## config.mk

```make
export PLATFORM = asap7
export DESIGN_NAME = logic_op_arbiter
export DESIGN_NICKNAME = d
export VERILOG_FILES = /design/src/rtl/logic_op_arbiter_pkg.sv /design/src/rtl/logic_op_unit.sv /design/src/rtl/logic_op_arbiter.sv
export SDC_FILE = /design/constraint.sdc
export NUM_CORES = 1
export LEC_CHECK = 0
export ABC_AREA = 1
export BUFFER_PORTS_ARGS = -buffer_cell BUFx2_ASAP7_75t_R
export CAP_MARGIN = 20
export CORE_MARGIN = 1.2
export CORE_UTILIZATION = 61
export CORNER = BC
export DETAILED_ROUTE_END_ITERATION = 12
export PLACE_DENSITY = 0.89
export SLEW_MARGIN = 20
export SYNTH_ARGS = -nofsm -noshare
export SYNTH_HDL_FRONTEND = slang
export SYNTH_SLANG_ARGS = --single-unit
export TNS_END_PERCENT = 100
```

## constraint.sdc

```tcl
# times in ps, capacitances in fF
create_clock -name clk -period 690 [get_ports clk]
set_input_delay 0 -clock clk [delete_from_list [all_inputs] [get_ports clk]]
set_output_delay 0 -clock clk [all_outputs]
set_load 5 [all_outputs]
```

## src/rtl/logic_op_arbiter_pkg.sv

```systemverilog
// rtl/logic_op_arbiter_pkg.sv - opcode and FSM state types for the shared logic-op arbiter
package logic_op_arbiter_pkg;

  typedef enum logic [2:0] {
    OP_BUF  = 3'd0,
    OP_NOT  = 3'd1,
    OP_AND  = 3'd2,
    OP_NAND = 3'd3,
    OP_OR   = 3'd4,
    OP_NOR  = 3'd5,
    OP_XOR  = 3'd6,
    OP_XNOR = 3'd7
  } op_e;

  typedef enum logic [1:0] {
    ST_IDLE = 2'd0,
    ST_EXEC = 2'd1,
    ST_RESP = 2'd2
  } state_e;

endpackage

```

## src/rtl/logic_op_unit.sv

```systemverilog
// rtl/logic_op_unit.sv - combinational bitwise gate datapath shared by all requesters
module logic_op_unit
  import logic_op_arbiter_pkg::*;
#(
  parameter int WIDTH = 8
) (
  input  op_e              op_i,
  input  logic [WIDTH-1:0] a_i,
  input  logic [WIDTH-1:0] b_i,
  output logic [WIDTH-1:0] y_o
);

  always_comb begin
    y_o = a_i;
    case (op_i)
      OP_BUF:  y_o = a_i;
      OP_NOT:  y_o = ~a_i;
      OP_AND:  y_o = a_i & b_i;
      OP_NAND: y_o = ~(a_i & b_i);
      OP_OR:   y_o = a_i | b_i;
      OP_NOR:  y_o = ~(a_i | b_i);
      OP_XOR:  y_o = a_i ^ b_i;
      OP_XNOR: y_o = ~(a_i ^ b_i);
      default: y_o = a_i;
    endcase
  end

endmodule

```

## src/rtl/logic_op_arbiter.sv

```systemverilog
// rtl/logic_op_arbiter.sv - round-robin arbiter in front of one shared logic unit
// Optional per-requester grant counters: LOGIC_OP_ARBITER_STATS_EN
module logic_op_arbiter
  import logic_op_arbiter_pkg::*;
#(
  parameter int NUM_REQ = 4,
  parameter int WIDTH   = 8,
  parameter int IDW     = 2
) (
  input  logic                     clk,
  input  logic                     rst,
  input  logic [NUM_REQ-1:0]       req_valid,
  output logic [NUM_REQ-1:0]       req_ready,
  input  logic [3*NUM_REQ-1:0]     req_op,
  input  logic [WIDTH*NUM_REQ-1:0] req_a,
  input  logic [WIDTH*NUM_REQ-1:0] req_b,
  output logic                     rsp_valid,
  input  logic                     rsp_ready,
  output logic [WIDTH-1:0]         rsp_data,
  output logic [IDW-1:0]           rsp_id
`ifdef LOGIC_OP_ARBITER_STATS_EN
  ,
  output logic [16*NUM_REQ-1:0]    stat_grants
`endif
);

  state_e           state_q, state_d;
  logic [IDW-1:0]   rr_q, rr_d;
  logic [IDW-1:0]   id_q, id_d;
  op_e              op_q, op_d;
  logic [WIDTH-1:0] a_q, a_d;
  logic [WIDTH-1:0] b_q, b_d;
  logic [WIDTH-1:0] rsp_data_q, rsp_data_d;
  logic [IDW-1:0]   rsp_id_q, rsp_id_d;
  logic [WIDTH-1:0] unit_y;

  op_e              op_arr [NUM_REQ];
  logic [WIDTH-1:0] a_arr  [NUM_REQ];
  logic [WIDTH-1:0] b_arr  [NUM_REQ];

  logic             grant_found;
  logic [IDW-1:0]   grant_idx;

  always_comb begin
    for (int i = 0; i < NUM_REQ; i++) begin
      op_arr[i] = op_e'(req_op[i*3 +: 3]);
      a_arr[i]  = req_a[i*WIDTH +: WIDTH];
      b_arr[i]  = req_b[i*WIDTH +: WIDTH];
    end
  end

  // First valid requester at or after rr_q, wrapping at NUM_REQ.
  always_comb begin
    int idx;
    idx         = 0;
    grant_found = 1'b0;
    grant_idx   = '0;
    for (int k = 0; k < NUM_REQ; k++) begin
      idx = int'(rr_q) + k;
      if (idx >= NUM_REQ) idx = idx - NUM_REQ;
      if (!grant_found && req_valid[IDW'(idx)]) begin
        grant_found = 1'b1;
        grant_idx   = IDW'(idx);
      end
    end
  end

  always_comb begin
    state_d    = state_q;
    rr_d       = rr_q;
    id_d       = id_q;
    op_d       = op_q;
    a_d        = a_q;
    b_d        = b_q;
    rsp_data_d = rsp_data_q;
    rsp_id_d   = rsp_id_q;
    req_ready  = '0;
    unique case (state_q)
      ST_IDLE: begin
        if (grant_found) begin
          req_ready = NUM_REQ'(1) << grant_idx;
          op_d      = op_arr[grant_idx];
          a_d       = a_arr[grant_idx];
          b_d       = b_arr[grant_idx];
          id_d      = grant_idx;
          rr_d      = (int'(grant_idx) == NUM_REQ - 1) ? '0 : grant_idx + IDW'(1);
          state_d   = ST_EXEC;
        end
      end
      ST_EXEC: begin
        rsp_data_d = unit_y;
        rsp_id_d   = id_q;
        state_d    = ST_RESP;
      end
      ST_RESP: begin
        if (rsp_ready) state_d = ST_IDLE;
      end
      default: state_d = ST_IDLE;
    endcase
  end

  always_ff @(posedge clk or posedge rst) begin
    if (rst) begin
      state_q    <= ST_IDLE;
      rr_q       <= '0;
      id_q       <= '0;
      op_q       <= OP_BUF;
      a_q        <= '0;
      b_q        <= '0;
      rsp_data_q <= '0;
      rsp_id_q   <= '0;
    end else begin
      state_q    <= state_d;
      rr_q       <= rr_d;
      id_q       <= id_d;
      op_q       <= op_d;
      a_q        <= a_d;
      b_q        <= b_d;
      rsp_data_q <= rsp_data_d;
      rsp_id_q   <= rsp_id_d;
    end
  end

  logic_op_unit #(.WIDTH(WIDTH)) u_unit (
    .op_i (op_q),
    .a_i  (a_q),
    .b_i  (b_q),
    .y_o  (unit_y)
  );

  assign rsp_valid = (state_q == ST_RESP);
  assign rsp_data  = rsp_data_q;
  assign rsp_id    = rsp_id_q;

`ifdef LOGIC_OP_ARBITER_STATS_EN
  logic [15:0] grant_cnt_q [NUM_REQ];

  // Saturating so a long-running count never wraps back to a small value.
  always_ff @(posedge clk or posedge rst) begin
    if (rst) begin
      for (int i = 0; i < NUM_REQ; i++) grant_cnt_q[i] <= '0;
    end else begin
      for (int i = 0; i < NUM_REQ; i++) begin
        if (req_ready[i] && grant_cnt_q[i] != 16'hFFFF) grant_cnt_q[i] <= grant_cnt_q[i] + 16'd1;
      end
    end
  end

  for (genvar g = 0; g < NUM_REQ; g++) begin : g_stat
    assign stat_grants[g*16 +: 16] = grant_cnt_q[g];
  end
`endif

endmodule
```

# Word level (Yosys, flattened, before mapping)
# Cells that the tools add are included.
# W data, S select, Z words.
# totals
ff_bits	35
input_bits	83
out_inout_bits	15
word_cells	96
# classes
add_sub_neg	8
n_lt_le_gt_ge	9
eq_ne	12
n_shift	1
mux	40
bitwise_logic	8
n_reduce_logical	10
# op_table
cell	n
$pmux W8 S8	1
$bmux W8 S2	2
$mux W8	4
$not A8 Y8	4
$mux W2	11
$lt A2 B4 Y1 const B	4
$eq A3 B3 Y1 const B	4
$ge A3 B3 Y1 const B	4
$mux W1	12
$and A8 B8 Y8	1
$bmux W1 S2	4
$mux W4	2
$or A8 B8 Y8	1
$sub A2 B1 Y2 const B	4
$xor A8 B8 Y8	1
$add A2 B2 Y3 const B	2
$bmux W3 S2	1
$eq A3 B2 Y1 const B	2
$mux W3	2
$pmux W2 S3	1
$eq A2 B1 Y1 const B	2
$reduce_and A2 Y1	2
$shl A1 B2 Y4 const A	1
$add A2 B1 Y3 const B	1
other kinds (11)	15

# Logic depth before layout (Yosys ltp)
# Gate-level depths: netlist of run 1.
# logic_depth
word_depth	19
mapped_depth	14
mapped_depth_nobuf	11

# Cells and area by module
# From an unflattened synthesis of run 1, not the netlist that was laid out.
# hier_totals
cells_unflattened	549
area_unflattened_um2	63.613
# by_module_without_submodules
mod	n_inst	cells_each	area_each_um2	seq_area_each_um2
logic_op_arbiter	1	365	44.221	13.268
logic_op_unit	1	184	19.391	0.000

# Worst setup path before layout of run 1
# Ideal clock, no wire load.
# synth_timing
path_type	register -> register
start	register rr_q[0]
end	register a_q[7]
setup_time_ps	15.0
arrival_time_ps	232.1
required_time_ps	675.0
setup_slack_ps	442.9
stages_incl_launch_ff	14
path_buffers	2
period_less_slack_ps	247.1
path_cell_list	DFFASRHQNx1 > BUFx6f > INVx3 > NAND2x1 > AOI21x1 > NOR2x2 > NAND2x1 > NOR2x1 > NOR2x2 > BUFx6f > OAI21x1 > NAND2x1 > AOI21x1 > NAND2x2
# synth_between
elab_chain_len	19
word_cells_on_any_way	46
cone_classes	add/sub (7); order compare (4); mux (27); bitwise (1); reduce/logical (7)
# synth_lines
item	line	text
start: declaration	logic_op_arbiter.sv:28	logic [IDW-1:0] rr_q, rr_d;
start signal: assignment	logic_op_arbiter.sv:114	rr_q <= rr_d;
branches (longest 19 deep; another with $add A2 B1 Y3)	--	
end signal: assignment	logic_op_arbiter.sv:108	a_q <= '0;
end signal: assignment	logic_op_arbiter.sv:117	a_q <= a_d;
end: declaration	logic_op_arbiter.sv:31	logic [WIDTH-1:0] a_q, a_d;
# Several ways; the timed one is not identified. The select of a mux whose other input is x is not followed.
# A chain may end at the register's enable or synchronous reset.

# Final worst setup path of run 1
# layout_timing
start	register rr_q[0]
end	output port req_ready[0]
# layout_between
elab_chain_len	18
word_cells_on_any_way	44
cone_classes	add/sub (7); order compare (4); shift (1); mux (26); reduce/logical (6)
# layout_lines
item	line	text
branches (longest 16 deep; another with $add A2 B1 Y3)	--	
$mux W4 *	logic_op_arbiter.sv:80	if (grant_found) begin
$mux W4 *	logic_op_arbiter.sv:78	unique case (state_q)
end: declaration	logic_op_arbiter.sv:13	output logic [NUM_REQ-1:0] req_ready,
# Mark *: on every way between the ends. The select of a mux whose other input is x is not followed.

==> results of run 1 <==
## metal layers
metal | vias to the layer above | wire length, um | track usage [%]
M1 | 1932 | - | -
M2 | 2601 | 452 | 23.7
M3 | 404 | 793 | 27.6
M4 | 66 | 155 | 3.59
M5 | 0 | 72 | 3.59
M6 | 0 | 0 | 0
M7 | - | 0 | 0
## metrics by stage
stage / instance area [sq um] / hold WS [ps] / std cells / setup WS, ps / util [%]
after CTS: 72.0 / 0.115 / 743 / 245 / 82.5
final: 72.9 / -0.226 / 751 / 229 / 83.5
after global placement: 63.7 / 18.3 / 632 / 299 / 73.0
after global routing: 72.9 / 0.421 / 751 / 216 / 83.5
after floorplan: 57.6 / 5.84 / 493 / 443 / -
after detailed placement: 63.7 / 18.1 / 632 / 289 / 73.0
## path summary, 6_finish.rpt
| path | startpoint | end | cells past startpoint |
|---|---|---|---|
| hold reg to reg | rsp_data[7] | rsp_data[7] | 1 |
| setup / recovery | rr_q[0] | req_ready[0] | 10 |
| hold / removal | req_b[8] | b_q[0] | 5 |
| min in group asynchronous | rst | rsp_id[0] | 6 |
| max in group asynchronous | rst | op_q[2] | 7 |
| setup reg to reg | rr_q[0] | b_q[3] | 13 |
## worst max-delay path: stages (launching register included)
cell	delay, ps
DFFASRHQNx1	101
INVx3	35
NAND2x1	17
AOI21x1	27
NOR3x1	20
NAND2x1	22
NAND2x2	50
NAND2x2	63
NOR2x1	29
AND2x2	23
BUFx2	19
## state kept, by name (all words and copies together), names as in the netlist
signal and count:
a_q 8, b_q 8, rsp_data 8, op_q 3, id_q 2, rr_q 2, rsp_id 2, state_q 2
## cells in the final DEF, fill, tap and decap left out, types with 2 or more instances in the layout
| cell type | n |
|---|---|
| AND2x2 | 29 |
| AND3x1 | 24 |
| AND4x1 | 8 |
| AO21x1 | 19 |
| AOI21x1 | 28 |
| AOI22x1 | 8 |
| BUFx12 | 2 |
| BUFx2 | 211 |
| DFFASRHQNx1 | 35 |
| INVx1 | 31 |
| INVx2 | 2 |
| INVx3 | 2 |
| NAND2x1 | 69 |
| NAND2x2 | 13 |
| NAND3x1 | 20 |
| NAND3x2 | 2 |
| NOR2x1 | 64 |
| NOR2x2 | 5 |
| NOR3x1 | 2 |
| OA211x2 | 7 |
| OAI21x1 | 44 |
| OR2x2 | 4 |
| OR4x1 | 8 |
| TIEHIx1 | 35 |
| XNOR2x2 | 2 |
## cells by family after synthesis
kind of cell	after synthesis	share of synthesized area, %
buffers and inverters	61	8.29
other	1	0.0779
xor gates and xnor gates	3	0.857
DFF	35	23.6
AOI/OAI and AO/OA	108	22.0
and+or+nand+nor	251	45.1
## timing repair
| item | CTS | global route |
|---|---|---|
| hold buffers | 103 | 6 |
| endpoints found under the hold margin | 20 | 22 |
| endpoints found under the setup margin | 0 | 0 |
## area by class of cell
type,instances,area (sq um),area share [%]
Multi-Input combinational cell,362,38.2,52.4
Timing Repair Buffer,208,15.5,21.2
Sequential cell,35,13.3,18.2
Tap cell,68,1.98,2.72
Inverter,35,1.63,2.24
Tie cell,35,1.53,2.10
Clock buffer,7,0.773,1.06
Clock inverter,1,0.0729,0.100
==> metrics.txt, run 1 <==
failing checks negative hold slack; gr ovfl total 0; share of the synthesized area in the top cell type a little under a quarter; Syn-to-layout area delta 29.8%; port bufs just under 100; Clock Pin Slew Worst Setup and Hold Paths around 27 ps; most common cell in the netlist NAND2x1; post-route antenna net violation count 0; cell taking the most area after synthesis DFFASRHQNx1; Slew headroom approximately 38%; crit path max fanout 40; # clock sinks 35; CTS resizes 0; Worst EP required roughly 690 ps; mapped cell area ~56 sq um; RSZ-0062 raised after global routing no; CTS max path bufs 2; vias in the first global route around 4,900; Post-Synthesis Cells between 400 and 500; initial core utilization 64.3%; H-Tree Depth 2; critical path capture point type primary output; DIE WIDTH 12.0 um; total global-route track usage between 10% and 20%; ys async rst share 100%; Cell Rows 34; final setup fails 0; 1st-iter DRT viols 94; Area contributors post-synth DFFASRHQNx1 24%, NAND2x1 11%, NOR2x1 10%; Worst R2R Setup Slack around 250 ps; vias per cell 6.66; Final Hold Slack -0.226 ps; core area a little under 90 sq um; max_cap viols 0; Worst EP arrival approximately 460 ps; status finished, violations left; synth unique cells 35; synthesis-stage register bit count 35; routability cong. roughly 0.56; Slew Limit Fails 0; Post CTS Setup Buffer Count 0; Least-Margin Pin Slew between 150 and 200 ps; IO Pins 98; setup_tns 0 ps; worst min path class in -> reg; Final Cycle Share about 67%; minimum clock period 461 ps; Yosys warnings 1; Hold Violations, Final 1; largest net degree at the start of global routing 42; Seq/Total Area, Yosys a little under a quarter; dpl hpwl around 960 um; Highest Clock Rate roughly 2200 MHz; Synth Flop Type DFFASRHQNx1; DIE HEIGHT 12.0 um; CP startpoint kind flip-flop; CTS buffer count 5; Filler cells approximately 350; Synth top cells by count 69 x NAND2x1, 64 x NOR2x1, 44 x OAI21x1; final wirelength about 1.5 mm; drt wl/cell just under 2 um; Root Buffer BUFx2; die footprint 144 sq um; CP Class reg -> out; DRC Markers 0; share of layout cells above drive strength 1 between 40% and 50%; ANT cells 0; vias around 5,000; nets 765; CTS tree built; global-route wire length before repair between 2 and 2.5 mm; Syn Area/Cell about 0.12 sq um; final clock skew roughly 3.2 ps; first-pass detailed-route iteration total 4; clock latency on the worst-skew pair between 30 and 40 ps
Power of run 1 is not shown: default switching activity piles up to over one toggle a cycle in this logic, so the estimate is an artifact.
==> run 2, diff against run 1 <==
--- a/config.mk
+++ b/config.mk
@@ -9,10 +9,10 @@
 export BUFFER_PORTS_ARGS = -buffer_cell BUFx2_ASAP7_75t_R
 export CAP_MARGIN = 20
 export CORE_MARGIN = 1.2
-export CORE_UTILIZATION = 61
+export CORE_UTILIZATION = 51
 export CORNER = BC
 export DETAILED_ROUTE_END_ITERATION = 12
-export PLACE_DENSITY = 0.89
+export PLACE_DENSITY = 0.8
 export SLEW_MARGIN = 20
 export SYNTH_ARGS = -nofsm -noshare
 export SYNTH_HDL_FRONTEND = slang
==> constraint.sdc (replaced) <==
# times in ps, capacitances in fF
create_clock -name clk -period 370 [get_ports clk]
set_input_delay 0 -clock clk [delete_from_list [all_inputs] [get_ports clk]]
set_output_delay 0 -clock clk [all_outputs]
set_load 5 [all_outputs]
==> metrics.txt, run 2 (synthesized netlist as in run 1, its figures left out) <==
most frequent cells in the layout 218 x BUFx2, 69 x NAND2x1, 64 x NOR2x1; ANT cells 0; vias in the first global route 4,753; gr ovfl total 0; first-pass detailed-route iteration total 3; max_cap viols 0; Least-Margin Pin Slew between 200 and 250 ps; DIE HEIGHT 12.9 um; Worst EP arrival ~380 ps; Crit-path slowest cell DFFASRHQNx1; Slew headroom a little under a third; H-Tree Depth 2; DIE WIDTH between 10 and 15 um; core area ~110 sq um; nets between 700 and 800; commonest non-fill, non-tap cell in the layout BUFx2; port bufs 97; setup_tns 0 ps; initial core utilization about 52%; DRT M2 WL 468 um; clock latency on the worst-skew pair between 30 and 40 ps; total global-route track usage 9.91%; Routed M4 length between 100 and 150 um; dpl hpwl slightly below 1 mm; Slew Limit Fails 0; Post CTS Setup Buffer Count 0; Worst EP required about 400 ps; die footprint around 170 sq um; Filler cells 520; CTS max path bufs 2; post-route antenna net violation count 0; 1st-iter DRT viols 64; global-route wire length before repair 2.17 mm; Syn-to-layout area delta 31.2%; Cell Rows 38; Hold Violations, Final 0; share of layout cells above drive strength 1 approximately 42%; vias per cell between 6 and 7; DRC Markers 0; Clock Pin Slew Worst Setup and Hold Paths between 20 and 30 ps; Final Cycle Share between 90% and 100%; Root Buffer BUFx2; worst min path class in -> reg; IO Pins around 100; status finished, final reports clean; CTS buffer count 5; critical path capture point type flip-flop; largest net degree at the start of global routing 36; drt wl/cell roughly 1.7 um; CP startpoint kind flip-flop; crit path max fanout 24; biggest cell delay along the critical path between 70 and 80 ps; final setup fails 0; vias ~4,900; DR WL M3 ~700 um; Layout Cells excl Fill approximately 770; final wirelength approximately 1.3 mm; CTS tree built; critical path, cell by cell BUFx3 -> NOR2x2 -> NOR2x1 -> NOR2x1 -> NAND2x1 -> AND2x4 -> INVx2 -> NOR2x2 -> OAI21x1 -> BUFx2 -> NAND2x2 -> BUFx2; # clock sinks 35; CP Class reg -> reg; # hold bufs at CTS about 120; routability cong. about 0.55; Highest Clock Rate around 2800 MHz; Final Hold Slack ~3.6 ps; final clock skew just under 3 ps; RSZ-0062 raised after global routing no; CTS resizes 0; placed cell count between 600 and 700; minimum clock period 352 ps
==> run 2: layer usage <==
metal / track usage (%) / vias up / share of wire [%]
M4: 2.92 / 58 / 9.6
M5: 2.37 / 0 / 3.4
M1: - / 1950 / -
M6: 0 / 0 / 0
M7: 0 / - / 0
M2: 20.7 / 2558 / 35
M3: 21.9 / 284 / 52
==> run 2: final cells by class <==
type                       count  area [sq um]  area share [%]
timing repair buffer         217          16.0            21.7
tie                           35          1.53            2.08
clock buffer                   7         0.773            1.05
multi-input combinational    362          38.2            51.8
inverter                      35          1.63            2.22
clock inverter                 1        0.0729          0.0990
sequential                    35          13.3            18.0
tap                           76          2.22            3.01
==> run 2: worst max-delay path, delay by kind of cell (launching register included) <==
kind | cells | cell delay [ps]
buf+inv | 4 | 89
compound gates | 1 | 15
simple gates | 7 | 145
flops | 1 | 75
==> run 2: worst paths after layout <==
| path | end | depth (start not counted) | startpoint | slack [ps] |
|---|---|---|---|---|
| hold / removal | a_q[5] | 6 | req_a[5] | 4 |
| hold reg to reg | rsp_data[1] | 1 | rsp_data[1] | 40 |
| setup reg to reg | op_q[0] | 12 | rr_q[0] | 18 |
| min in group asynchronous | rsp_id[0] | 2 | rst | 11 |
| max in group asynchronous | b_q[7] | 2 | rst | 319 |
| setup / recovery | op_q[0] | 12 | rr_q[0] | 18 |
==> run 2: metrics by stage <==
stage	util, %	cell area, sq um	setup slack (ps)
global placement	60.2	64.4	57.3
detailed placement	60.2	64.4	50.2
CTS	68.9	73.7	23.6
floorplan	-	57.6	123
global route	68.9	73.7	7.64
finish	68.9	73.7	18.2
Power of run 2 is left out for the same reason.
==> run 3, diff against run 2 <==
--- a/config.mk
+++ b/config.mk
@@ -8,7 +8,7 @@
 export ABC_AREA = 1
 export BUFFER_PORTS_ARGS = -buffer_cell BUFx2_ASAP7_75t_R
 export CAP_MARGIN = 20
-export CORE_MARGIN = 1.2
+export CORE_MARGIN = 1
 export CORE_UTILIZATION = 51
 export CORNER = BC
 export DETAILED_ROUTE_END_ITERATION = 12
==> metrics.txt, run 3 (synthesized netlist as in run 1, its figures left out) <==
status finished, final reports clean; CTS resizes 0; first-pass detailed-route iteration total 3; DRC Markers 0; core area about 110 sq um; vias between 4,000 and 5,000; nets ~780; minimum clock period between 300 and 400 ps; CTS tree built; Worst EP arrival approximately 350 ps; Slew headroom ~69%; # hold bufs at CTS approximately 110; critical path, cell by cell BUFx6f -> NAND2x1 -> INVx1 -> NOR2x1 -> NAND2x2 -> OAI21x1 -> NAND2x1 -> NAND2x2 -> NAND2x2 -> NOR2x1 -> AND2x2 -> BUFx2; cell mode on critical path NAND2x2; final setup fails 0; CP Class reg -> out; final clock skew roughly 3.5 ps; # clock sinks 35; gr ovfl total 0; IO Pins 98; max_cap viols 0; ANT cells 0; setup_tns 0 ps; Final Cycle Share between 90% and 100%; Worst EP required 370 ps; most frequent cells in the layout 220 x BUFx2, 69 x NAND2x1, 64 x NOR2x1; DIE HEIGHT roughly 12 um; H-Tree Depth 2; Seq. cell area roughly 13 sq um; total global-route track usage between 10% and 20%; hold path cells 5; Core Util, Final a little over two thirds; Crit-path slowest cell DFFASRHQNx1; Root Buffer BUFx2; dpl hpwl just under 1 mm; multi-input combinational cell area roughly 38 sq um; vias in the first global route about 4,900; Post CTS Setup Buffer Count 0; RSZ-0062 raised after global routing no; Syn-to-layout area delta 32.5%; CTS max path bufs 2; Hold Violations, Final 0; Filler cells 484; Slew Limit Fails 0; worst min path class in -> reg; CP startpoint kind flip-flop; final wirelength approximately 1.3 mm; Highest Clock Rate 2890 MHz; Clock Pin Slew Worst Setup and Hold Paths around 24 ps; Least-Margin Pin Slew around 98 ps; biggest cell delay along the critical path about 63 ps; clock latency on the worst-skew pair between 30 and 40 ps; commonest non-fill, non-tap cell in the layout BUFx2; DIE WIDTH around 12 um; vias per cell 6.36; cell depth of the worst flop-to-flop path 14; share of layout cells above drive strength 1 a little over two fifths; global-route wire length before repair around 2.2 mm; drt wl/cell around 1.7 um; port bufs 97; initial core utilization a little over half; Cell Rows 38; routability cong. around 0.56; CTS buffer count 5; 1st-iter DRT viols about 100; crit path max fanout 23; largest net degree at the start of global routing 36; post-route antenna net violation count 0; die footprint 156 sq um; critical path capture point type primary output
## run 3: cell types whose count changed in the layout (fill, tap and decap cells not counted), sizes merged
cell	previous run	this run
BUF	224	231
## run 3: metal layers
layer	track usage, %	up-vias	wire (um)
M3	23.7	280	682
M5	3.49	0	67
M6	0	0	0
M1	-	1964	-
M2	22.3	2620	446
M4	3.35	68	122
M7	0	-	0
## run 3: through the flow
stage,hold WS (ps),cell area (sq um),std cells,worst slack [ps]
global route,1.06,74.4,775,7.96
detailed placement,19.4,64.6,647,67.4
CTS,0.164,73.8,769,25.5
finish,1.46,74.4,775,23.5
global placement,18.0,64.6,647,75.0
floorplan,5.84,57.6,493,123
## run 3: worst paths after layout
| path | startpoint | end | slack (ps) |
|---|---|---|---|
| max | rr_q[0] | req_ready[0] | 23 |
| min | req_a[23] | a_q[7] | 1 |
| min reg2reg | rsp_data[2] | rsp_data[2] | 40 |
| max in group asynchronous | rst | b_q[2] | 321 |
| min in group asynchronous | rst | rsp_id[0] | 5 |
| max reg2reg | rr_q[0] | b_q[4] | 33 |
## run 3: critical path, delay by kind of cell (launching register included)
family          cells  cell delay [ps]
simple gates        8              164
flops               1               63
compound gates      1               15
buf+inv             3               60
## run 3: final cells by class
class	instances	share of cell area (%)
clock inverters	1	0.0980
flip-flops and latches	35	17.8
well taps	76	2.98
clock buffers	7	1.04
inverters	35	2.20
tie cells	35	2.06
multi-input cells	362	51.3
repair buffers	224	22.5
Power of run 3 is left out for the same reason.
